==> config.mk <==
export PLATFORM = ihp-sg13g2
export DESIGN_NAME = ap_host_ctrl
export DESIGN_NICKNAME = d
export VERILOG_FILES = /design/src/rtl/ap_host_ctrl.sv
export SDC_FILE = /design/constraint.sdc
export NUM_CORES = 1
export LEC_CHECK = 0
export ABC_AREA = 1
export BUFFER_PORTS_ARGS = -buffer_cell sg13g2_buf_2
export CAP_MARGIN = 20
export CELL_PAD_IN_SITES_DETAIL_PLACEMENT = 1
export CELL_PAD_IN_SITES_GLOBAL_PLACEMENT = 1
export CORE_MARGIN = 22
export CORE_UTILIZATION = 42
export DETAILED_ROUTE_END_ITERATION = 10
export PLACE_DENSITY_LB_ADDON = 0.1
export SYNTH_ARGS = -nofsm -noshare
export SYNTH_HDL_FRONTEND = slang
export SYNTH_SLANG_ARGS = --single-unit
==> constraint.sdc <==
create_clock -name CLK100MHZ -period 2 [get_ports CLK100MHZ]
set_input_delay 0.4 -clock CLK100MHZ [delete_from_list [all_inputs] [get_ports CLK100MHZ]]
set_output_delay 0.4 -clock CLK100MHZ [all_outputs]
set_load 0.01 [all_outputs]
==> src/rtl/ap_host_ctrl.sv <==
`default_nettype none
// +----------------------------------------------------------------------------+
// | ap_host_ctrl : loads operand columns A/B into an associative processor,      |
// | runs its OR pass and streams column C back.  Rev 1.0                         |
// +----------------------------------------------------------------------------+
module ap_host_ctrl #(
  parameter int WORD_SIZE  = 8,
  parameter int CELL_QUANT = 512,
  parameter int ADDR_W     = 10,
  parameter int RD_LAT     = 2,
  parameter int TIMEOUT    = 64
) (
  input  logic                 CLK100MHZ,
  input  logic                 rst,
  input  logic                 start,
  input  logic [ADDR_W:0]      n_cells,
  input  logic                 opnd_valid,
  output logic                 opnd_ready,
  input  logic [WORD_SIZE-1:0] opnd_a,
  input  logic [WORD_SIZE-1:0] opnd_b,
  output logic                 res_valid,
  input  logic                 res_ready,
  output logic [WORD_SIZE-1:0] res_data,
  output logic                 busy,
  output logic                 done,
  output logic                 err,
  output logic                 ap_rst,
  output logic                 ap_mode,
  output logic [2:0]           ap_cmd,
  output logic [1:0]           ap_sel_col,
  output logic                 ap_sel_internal_col,
  output logic [ADDR_W-1:0]    ap_addr,
  output logic [WORD_SIZE-1:0] ap_wdata,
  output logic                 ap_write_en,
  output logic                 ap_read_en,
  input  logic [WORD_SIZE-1:0] ap_rdata,
  input  logic                 ap_irq
);

  localparam int              c_CNT_W     = ADDR_W + 1;
  localparam logic [c_CNT_W-1:0] c_ONE       = c_CNT_W'(1);
  localparam logic [c_CNT_W-1:0] c_CELLS     = c_CNT_W'(CELL_QUANT);
  localparam logic [c_CNT_W-1:0] c_TMO_LAST  = c_CNT_W'(TIMEOUT - 1);
  localparam logic [c_CNT_W-1:0] c_WAIT_LAST = (RD_LAT > 1) ? c_CNT_W'(RD_LAT - 2) : '0;

  typedef enum logic [3:0] {
    S_IDLE     = 4'd0,
    S_CLEAR    = 4'd1,
    S_LOAD_A   = 4'd2,
    S_LOAD_B   = 4'd3,
    S_RUN      = 4'd4,
    S_RD_ISSUE = 4'd5,
    S_RD_WAIT  = 4'd6,
    S_RD_OUT   = 4'd7,
    S_FIN      = 4'd8
  } state_t;

  state_t                 r_state;
  state_t                 w_next;
  logic [c_CNT_W-1:0]     r_cnt;
  logic [c_CNT_W-1:0]     r_n;
  logic [c_CNT_W-1:0]     r_timer;
  logic [WORD_SIZE-1:0]   r_b;
  logic [WORD_SIZE-1:0]   r_res;
  logic                   r_err;
  logic                   r_err_done;
  logic                   w_n_ok;
  logic                   w_last;

  assign w_n_ok = (n_cells != '0) && (n_cells <= c_CELLS);
  assign w_last = (r_cnt == (r_n - c_ONE));

  assign res_data            = r_res;
  assign err                 = r_err;
  assign ap_cmd              = 3'b000;
  assign ap_sel_internal_col = 1'b0;

  always_ff @(posedge CLK100MHZ or posedge rst) begin
    if (rst) begin
      r_state <= S_IDLE;
    end else begin
      r_state <= w_next;
    end
  end

  always_comb begin
    w_next      = r_state;
    busy        = 1'b1;
    done        = 1'b0;
    opnd_ready  = 1'b0;
    res_valid   = 1'b0;
    ap_rst      = 1'b0;
    ap_mode     = 1'b0;
    ap_sel_col  = 2'd0;
    ap_addr     = '0;
    ap_wdata    = '0;
    ap_write_en = 1'b0;
    ap_read_en  = 1'b0;
    case (r_state)
      S_IDLE: begin
        busy = 1'b0;
        done = r_err_done;
        if (start && w_n_ok) w_next = S_CLEAR;
      end
      S_CLEAR: begin
        ap_rst = 1'b1;
        w_next = S_LOAD_A;
      end
      S_LOAD_A: begin
        opnd_ready = 1'b1;
        // Column A is written in the handshake cycle itself; B follows from r_b.
        if (opnd_valid) begin
          ap_write_en = 1'b1;
          ap_addr     = r_cnt[ADDR_W-1:0];
          ap_wdata    = opnd_a;
          w_next      = S_LOAD_B;
        end
      end
      S_LOAD_B: begin
        ap_write_en = 1'b1;
        ap_sel_col  = 2'd1;
        ap_addr     = r_cnt[ADDR_W-1:0];
        ap_wdata    = r_b;
        w_next      = w_last ? S_RUN : S_LOAD_A;
      end
      S_RUN: begin
        ap_mode = 1'b1;
        if (ap_irq)                       w_next = S_RD_ISSUE;
        else if (r_timer == c_TMO_LAST)   w_next = S_FIN;
      end
      S_RD_ISSUE: begin
        ap_read_en = 1'b1;
        ap_sel_col = 2'd2;
        ap_addr    = r_cnt[ADDR_W-1:0];
        w_next     = S_RD_WAIT;
      end
      S_RD_WAIT: begin
        if (r_timer == c_WAIT_LAST) w_next = S_RD_OUT;
      end
      S_RD_OUT: begin
        res_valid = 1'b1;
        if (res_ready) w_next = w_last ? S_FIN : S_RD_ISSUE;
      end
      S_FIN: begin
        done   = 1'b1;
        w_next = S_IDLE;
      end
      default: w_next = S_IDLE;
    endcase
  end

  always_ff @(posedge CLK100MHZ or posedge rst) begin
    if (rst) begin
      r_cnt      <= '0;
      r_n        <= '0;
      r_timer    <= '0;
      r_b        <= '0;
      r_res      <= '0;
      r_err      <= 1'b0;
      r_err_done <= 1'b0;
    end else begin
      r_err_done <= 1'b0;
      case (r_state)
        S_IDLE: begin
          if (start) begin
            if (w_n_ok) begin
              r_n   <= n_cells;
              r_err <= 1'b0;
            end else begin
              r_err      <= 1'b1;
              r_err_done <= 1'b1;
            end
          end
        end
        S_CLEAR:  r_cnt <= '0;
        S_LOAD_A: if (opnd_valid) r_b <= opnd_b;
        S_LOAD_B: begin
          r_timer <= '0;
          r_cnt   <= w_last ? '0 : r_cnt + c_ONE;
        end
        S_RUN: begin
          r_timer <= r_timer + c_ONE;
          if (!ap_irq && (r_timer == c_TMO_LAST)) r_err <= 1'b1;
        end
        S_RD_ISSUE: r_timer <= '0;
        S_RD_WAIT: begin
          r_timer <= r_timer + c_ONE;
          if (r_timer == c_WAIT_LAST) r_res <= ap_rdata;
        end
        S_RD_OUT: if (res_ready && !w_last) r_cnt <= r_cnt + c_ONE;
        default: ;
      endcase
    end
  end

endmodule
`default_nettype wire

==> results of run 1 <==
[how the worst max path moves through the flow]
stage | to | slack [ns] | from
final | r_cnt[1]$_DFFE_PP0P_ | 0.20 | r_n[1]$_DFFE_PP0P_
after global routing | r_cnt[1]$_DFFE_PP0P_ | 0.0005 | r_n[1]$_DFFE_PP0P_
after CTS | ap_addr[1] | 0.05 | r_state[2]$_DFFE_PP0P_
after detailed placement | r_n[8]$_DFFE_PP0P_ | 0.14 | n_cells[0]
after global placement | r_n[1]$_DFFE_PP0P_ | 0.17 | n_cells[0]
after floorplan | err$_DFFE_PP0P_ | 0.43 | rst
[flip-flops by register name, summed over array words and instances (netlist names)]
signal,cells
err,1
r_n,11
r_timer,11
r_cnt,11
res_data,8
r_state,4
r_err_done,1
r_b,8
[layer usage]
layer / share of wire / vias up / wire [um] / global-route usage
Metal1: - / 1526 / - / -
Metal3: 0.41 / 14 / 5260 / 0.101
Metal4: 0.0067 / 0 / 85 / 0
Metal5: 0 / - / 0 / 0
Metal2: 0.58 / 1250 / 7420 / 0.181
[layout make-up]
type / instances / area [um2]
repair buffers: 99 / 904
tie cells: 4 / 29.0
flip-flops and latches: 55 / 2690
clock inverters: 1 / 5.44
fillers: 976 / 6560
multi-input cells: 279 / 2620
inverters: 61 / 339
clock buffers: 9 / 131
[power breakdown]
group          internal, mW  switching, mW
combinational         0.594          0.860
clock                 0.168          0.234
sequential             1.94          0.141
[cells by family (layout without fill, tap and decap cells)]
family | count (synthesis) | count (layout) | synth area share
other cells | 1 | 4 | 0.00125
xor+xnor | 18 | 18 | 0.0451
flops | 55 | 55 | 0.465
compound gates | 46 | 46 | 0.0729
buf+inv | 73 | 170 | 0.0823
mux | 14 | 14 | 0.0438
simple gates | 201 | 201 | 0.290
[placed cells by master (no fill, tap or decap), drive strengths merged]
| master | Yosys | routed |
|---|---|---|
| a22oi | 1 | 1 |
| xnor2 | 16 | 16 |
| buf | 12 | 108 |
| o21ai | 25 | 25 |
| nor3 | 13 | 13 |
| tielo | 1 | 4 |
| and2 | 2 | 2 |
| xor2 | 2 | 2 |
| nor2b | 5 | 5 |
| or3 | 1 | 1 |
| nor4 | 1 | 1 |
| inv | 61 | 62 |
| nor2 | 60 | 60 |
| a21oi | 19 | 19 |
| nand3 | 20 | 20 |
| nand2 | 87 | 87 |
| nand4 | 6 | 6 |
| mux2 | 14 | 14 |
| and3 | 2 | 2 |
| nand2b | 4 | 4 |
| a21o | 1 | 1 |
| dfrbpq | 55 | 55 |
[tightest hold or removal path, cell delays in order, from the launching register on]
cell      delay (ns)
dfrbpq_1        0.19
inv_1           0.03
a21oi_1         0.05
[repair_timing]
action,4_1_cts,5_1_grt
pin swaps,0,1
setup buffers,0,1
setup endpoints to repair,8,20
gates resized for setup,2,3
endpoints found under the hold margin,0,0
==> qor.csv, run 1 <==
metric;value;unit
status;finished, final reports clean;
TritonCTS buffer count;9;
RSZ-0062 raised after global routing;no;
largest net degree at the start of global routing;9;
Final nets;550;
final worst slack;0.201;ns
Total Wirelength;12800;um
crit-path leading delay family;simple AND/OR/NAND/NOR gates;
CP required;2.12;ns
DPL Wire Length;10700;um
Post-DP Area;6560;um2
I/O Buffers;77;
largest area contributor in the netlist;dfrbpq_1;
ys flop type;dfrbpq_1;
final cell count without fillers;508;
Synth top area share;0.465;
largest cells by area after synthesis;dfrbpq_1 (46%), nand2_1 (8.4%), nor2_1 (7.0%);
crit-path max cell delay;0.24;ns
reg2reg path depth;14;
Tcrit/Tclk final;0.900;
WP buf/inv;2;
chip height;161;um
Clock Skew;0.00694;ns
drt first-iter violations;84;
Synth warnings;1;
Hold Crit Endpoint;err$_DFFE_PP0P_;
Vias;2790;
max-fanout violation count;0;
R2R setup slack;0.20;ns
# DRC;0;
WL per Instance;25.1;um
Tot Pwr;3.94;mW
Mapped Area;5800;um2
Rows;30;
Slew HR;0.852;
Max Fanout on Critical Path;8;
crit-path cells;nor2_2 > nand4_1 > nor3_2 > nand2_1 > nand2_1 > xnor2_1 > nor2_1 > nand3_1 > buf_4 > nor2_2 > nor2b_2 > buf_1 > nand3_1 > nand2_2;
critical path class;reg -> reg;
share of layout cells above drive strength 1;0.238;
DIE WIDTH;161;um
Place WS;0.142;ns
initial antenna violation count;0;
Setup violations, final;0;
CP max-delay cell;dfrbpq_1;
Root Buffer;buf_4;
Hold Path Class;reg -> reg;
CTS HTree Levels;3;
reg2reg end;r_cnt[1]$_DFFE_PP0P_;
most common cell in the netlist;nand2_1;
hold slack;0.297;ns
post-route ant nets;0;
pwr dens;586;nW/um2
Crit. path cell count;14;
first-pass GRT wire length;20300;um
Cells after DPL;497;
register area share after synthesis;0.465;
hold depth;2;
RePlAce Congestion;0.535;
synthesized instance count;408;
syn_area_per_cell;14.2;um2
clk slew on worst S/H paths;0.05;ns
Distinct cells, synth;29;
Max clock buf depth;2;
IO Pins;82;
Final Slew Violations;0;
number of synthesized register bits;55;
# Taps;0;
# hold bufs at CTS;0;
Worst Setup End Kind;register;
synthesis-to-layout area growth;16.1;%
Sink Count;55;
gr ovfl total;0;
crit path DAT;1.92;ns
setup TNS;0;ns
CTS tree;done;
core area;13300;um2
leakage;390;nW
startpoint types;register;
fmax;0.556;GHz
post-route cell area;6730;um2
Worst R2R Start;r_n[1]$_DFFE_PP0P_;
via/cell ratio;5.49;
Post-Route Utilization;0.506;
synth cell count leaders;nand2_1 (67), inv_1 (60), nor2_1 (56);
die area;26100;um2
Peak supply drop;6.91;mV
Final Hold Viols;0;
Total GRT Usage;0.0682;
max cap viols;0;
Tmin final;1.80;ns
first drt pass iteration count;4;
worst-margin pin slew;0.372;ns
insertion delay to the later sink of the worst-skew pair;0.24;ns
hold_sp;err$_DFFE_PP0P_;
Initial Util;0.436;
Ant. Diodes;0;
number of global-route vias before repair;3061;
No activity file was read; power rests on OpenSTA's default activity.
==> inputs of run 2 (changes only) <==
--- a/config.mk
+++ b/config.mk
@@ -6,7 +6,7 @@
 export NUM_CORES = 1
 export LEC_CHECK = 0
 export ABC_AREA = 1
-export BUFFER_PORTS_ARGS = -buffer_cell sg13g2_buf_2
+export BUFFER_PORTS_ARGS = -buffer_cell sg13g2_buf_4
 export CAP_MARGIN = 20
 export CELL_PAD_IN_SITES_DETAIL_PLACEMENT = 1
 export CELL_PAD_IN_SITES_GLOBAL_PLACEMENT = 1
==> qor.csv, run 2 (synthesis gave the netlist of run 1 again) <==
metric;value;unit
status;finished, final reports clean;
TritonCTS buffer count;9;
CTS tree;done;
Tot Pwr;4.07;mW
DPL Wire Length;10900;um
setup TNS;0;ns
RSZ-0062 raised after global routing;no;
clk slew on worst S/H paths;0.05;ns
Sink Count;55;
max-fanout violation count;0;
Tmin final;1.82;ns
IO Pins;82;
# DRC;0;
Final Slew Violations;0;
critical path class;reg -> out;
Worst Setup End Kind;primary output;
commonest cells after routing, fill and taps aside;buf_4 (89), nand2_1 (66), inv_1 (60);
pwr dens;570;nW/um2
first drt pass iteration count;4;
via/cell ratio;5.48;
share of layout cells above drive strength 1;0.239;
Final nets;552;
core area;13300;um2
# Taps;0;
Final Hold Viols;0;
leakage;375;nW
WL per Instance;25.4;um
gr ovfl total;0;
synthesis-to-layout area growth;23.2;%
Max Fanout on Critical Path;7;
Root Buffer;buf_4;
number of global-route vias before repair;3077;
Filler Cell Count;942;
Ant. Diodes;0;
Total GRT Usage;0.0685;
RePlAce Congestion;0.542;
chip height;161;um
# hold bufs at CTS;0;
Top Registers;r_cnt x11, r_n x11, r_timer x11;
initial antenna violation count;0;
max cap viols;0;
die area;26100;um2
Slew HR;0.859;
CTS HTree Levels;3;
crit path DAT;1.42;ns
insertion delay to the later sink of the worst-skew pair;0.24;ns
first-pass GRT wire length;20200;um
Tcrit/Tclk final;0.908;
fmax;0.551;GHz
Total Wirelength;12900;um
drt first-iter violations;119;
Vias;2794;
DIE WIDTH;161;um
worst-margin pin slew;0.354;ns
Hold Path Class;reg -> reg;
Rows;30;
Initial Util;0.436;
I/O Buffers;77;
Peak supply drop;6.74;mV
Max clock buf depth;2;
Clock Skew;0.00769;ns
largest net degree at the start of global routing;9;
Setup violations, final;0;
post-route ant nets;0;
startpoint types;register;
CP required;1.60;ns
most common cell after layout, fill and taps aside;buf_4;
run 2: cell types whose count changed in the layout (fill, tap and decap cells not counted), sizes merged:
| cell | before | now |
|---|---|---|
| buf | 108 | 110 |
run 2: per-layer routing:
layer | routed length [um] | track usage | vias to the layer above
Metal5 | 11 | 0 | -
Metal1 | - | - | 1530
Metal2 | 7520 | 0.182 | 1245
Metal3 | 5290 | 0.102 | 17
Metal4 | 111 | 0 | 2
run 2: area by class of cell:
| type | count | area (um2) | share of cell area |
|---|---|---|---|
| clock buffers | 9 | 131 | 0.0183 |
| clock inverters | 1 | 5.44 | 0.000762 |
| inverters | 61 | 339 | 0.0475 |
| multi-input cells | 279 | 2620 | 0.367 |
| flip-flops and latches | 55 | 2690 | 0.377 |
| tie cells | 4 | 29.0 | 0.00407 |
| repair buffers | 101 | 1320 | 0.185 |
run 2: through the flow:
step           instance area (um2)  worst slack, ns  utilization  hold WS (ns)  instances
2_1_floorplan                 5820            0.429            -         0.265        411
3_3_place_gp                  6970            0.263        0.525         0.282        499
3_5_place_dp                  6970            0.191        0.525         0.286        499
4_1_cts                       7110           0.0360        0.536         0.300        509
5_1_grt                       7140          0.00640        0.538         0.309        510
6_report                      7140            0.185        0.538         0.296        510
run 2: what timing repair did:
action                                  4_1_cts  5_1_grt
resized for setup                             1        7
pin swaps                                     0        2
setup buffers                                 0        1
endpoints found under the hold margin         0        0
endpoints found under the setup margin       11       14
run 2: path summary, 6_finish.rpt:
path / from / endpoint / slack (ns) / cells after the start
max: r_state[3]$_DFFE_PP0P_ / ap_wdata[2] / 0.18 / 10
min: r_n[10]$_DFFE_PP0P_ / r_n[10]$_DFFE_PP0P_ / 0.30 / 1
max reg2reg: r_n[1]$_DFFE_PP0P_ / r_cnt[2]$_DFFE_PP0P_ / 0.21 / 15
min reg2reg: r_n[10]$_DFFE_PP0P_ / r_n[10]$_DFFE_PP0P_ / 0.30 / 1
max in group asynchronous: rst / r_n[10]$_DFFE_PP0P_ / 1.04 / 4
min in group asynchronous: rst / res_data[3]$_DFFE_PP0P_ / 0.51 / 2
run 2: worst max-delay path, stage by stage, from the launching register on:
cell and delay [ns]:
dfrbpq_1 0.21, nor2_1 0.09, inv_1 0.08, nor2_1 0.07
inv_1 0.08, nor2_2 0.11, nand2_2 0.09, buf_2 0.12
buf_4 0.11, o21ai_1 0.10, buf_4 0.12
run 2: report_power, final:
group          total (mW)  internal [mW]  switching (mW)
clock               0.403          0.168           0.235
sequential           2.09           1.94           0.141
combinational        1.58          0.707           0.871
==> inputs of run 3 (changes only) <==
==> constraint.sdc (replaced) <==
create_clock -name CLK100MHZ -period 2.05 [get_ports CLK100MHZ]
set_input_delay 0.41 -clock CLK100MHZ [delete_from_list [all_inputs] [get_ports CLK100MHZ]]
set_output_delay 0.41 -clock CLK100MHZ [all_outputs]
set_load 0.01 [all_outputs]
==> qor.csv, run 3 (synthesis gave the netlist of run 1 again) <==
metric;value;unit
R2R setup slack;0.20;ns
core area;13300;um2
Worst R2R Start;r_n[1]$_DFFE_PP0P_;
Max Fanout on Critical Path;8;
status;finished, final reports clean;
pwr dens;557;nW/um2
sequential share of power;0.514;
Comb power frac;0.387;
TritonCTS buffer count;9;
commonest cells after routing, fill and taps aside;buf_4 (86), nand2_1 (67), inv_1 (61);
post-route cell area;7120;um2
clock share of power;0.099;
Vias;2880;
wl on Metal2;7780;um
clk slew on worst S/H paths;0.05;ns
Hold Path Class;reg -> reg;
crit path DAT;1.45;ns
CTS HTree Levels;3;
# DRC;0;
initial antenna violation count;0;
Post-DP Area;6960;um2
Sw Share;0.311;
drt first-iter violations;109;
routed wl Metal3;5370;um
leakage;377;nW
CTS tree;done;
# Taps;0;
via/cell ratio;5.65;
CP required;1.64;ns
share of layout cells above drive strength 1;0.233;
die area;26100;um2
I/O Buffers;77;
Tot Pwr;3.97;mW
startpoint types;register;
first drt pass iteration count;4;
Worst Setup End Kind;primary output;
Peak supply drop;5.65;mV
most common cell after layout, fill and taps aside;buf_4;
largest net degree at the start of global routing;9;
insertion delay to the later sink of the worst-skew pair;0.24;ns
Tcrit/Tclk final;0.906;
Hold Crit Endpoint;r_n[10]$_DFFE_PP0P_;
Clock Skew;0.00490;ns
Total Wirelength;13200;um
Ant. Diodes;0;
post-route ant nets;0;
Slew HR;0.856;
number of global-route vias before repair;3067;
RePlAce Congestion;0.542;
Place WS;0.137;ns
first-pass GRT wire length;20900;um
worst-margin pin slew;0.361;ns
final worst slack;0.193;ns
critical path class;reg -> out;
IO Pins;82;
max-fanout violation count;0;
Top Registers;r_cnt x11, r_n x11, r_timer x11;
reg2reg end;r_cnt[4]$_DFFE_PP0P_;
DPL Wire Length;11100;um
Internal Pwr Total;2.73;mW
Final nets;552;
Final Slew Violations;0;
synthesis-to-layout area growth;22.9;%
Initial Util;0.436;
setup TNS;0;ns
Final Hold Viols;0;
hold_sp;r_n[10]$_DFFE_PP0P_;
DIE WIDTH;161;um
Total GRT Usage;0.0708;
reg2reg path depth;15;
WL per Instance;26.0;um
hold depth;1;
# hold bufs at CTS;0;
DR WL Metal4;97;um
Setup violations, final;0;
Sink Count;55;
Rows;30;
gr ovfl total;0;
switching power total;1.23;mW
max cap viols;0;
Tmin final;1.86;ns
Max clock buf depth;2;
fmax;0.539;GHz
Root Buffer;buf_4;
chip height;161;um
hold slack;0.294;ns
[run 3: timing repair]
action                     in CTS  in global routing
setup buffers                   0                  2
setup endpoints to repair       0                 19
gates resized for setup         0                  4
[run 3: power groups by stage]
stage               registers [mW]  clock network [mW]  logic [mW]
finish                        2.04               0.393        1.53
global route                  2.07               0.446        1.73
CTS                           2.04               0.408        1.55
detailed placement            2.06                   0        1.54
global placement              2.05                   0        1.49
floorplan                     2.04                   0       0.981
[run 3: area by class of cell]
cell class                      count  area [um2]
Clock buffer                        9         131
Clock inverter                      1        5.44
Fill cell                         944        6160
Inverter                           61         337
Multi-Input combinational cell    279        2620
Sequential cell                    55        2690
Tie cell                            4        29.0
Timing Repair Buffer              101        1300
[run 3: worst max path at each step]
stage,start,end,slack (ns)
floorplan,rst,err$_DFFE_PP0P_,0.47
global route,r_n[1]$_DFFE_PP0P_,r_cnt[4]$_DFFE_PP0P_,-0.01
global placement,n_cells[0],r_n[2]$_DFFE_PP0P_,0.17
detailed placement,n_cells[0],r_n[2]$_DFFE_PP0P_,0.14
finish,r_state[3]$_DFFE_PP0P_,ap_addr[6],0.19
CTS,r_state[3]$_DFFE_PP0P_,ap_addr[6],0.02
[run 3: critical path, cell delays in order (launching register included)]
cell and delay [ns]:
dfrbpq_1 0.22, nor2_1 0.09, inv_1 0.09, nor2_1 0.07, inv_1 0.07, nor2_2 0.09
nand2_1 0.08, inv_1 0.10, nor2_2 0.07, buf_2 0.12, nor2_1 0.09, buf_4 0.12
[run 3: through the flow]
step                cells   util
CTS                   508  0.534
detailed placement    498  0.524
floorplan             411      -
global route          510  0.536
global placement      498  0.524
finish                510  0.536
[run 3: metal layers]
metal / share of wire / track usage
Metal4: 0.0073 / 0
Metal3: 0.41 / 0.103
Metal5: 0 / 0
Metal2: 0.59 / 0.191
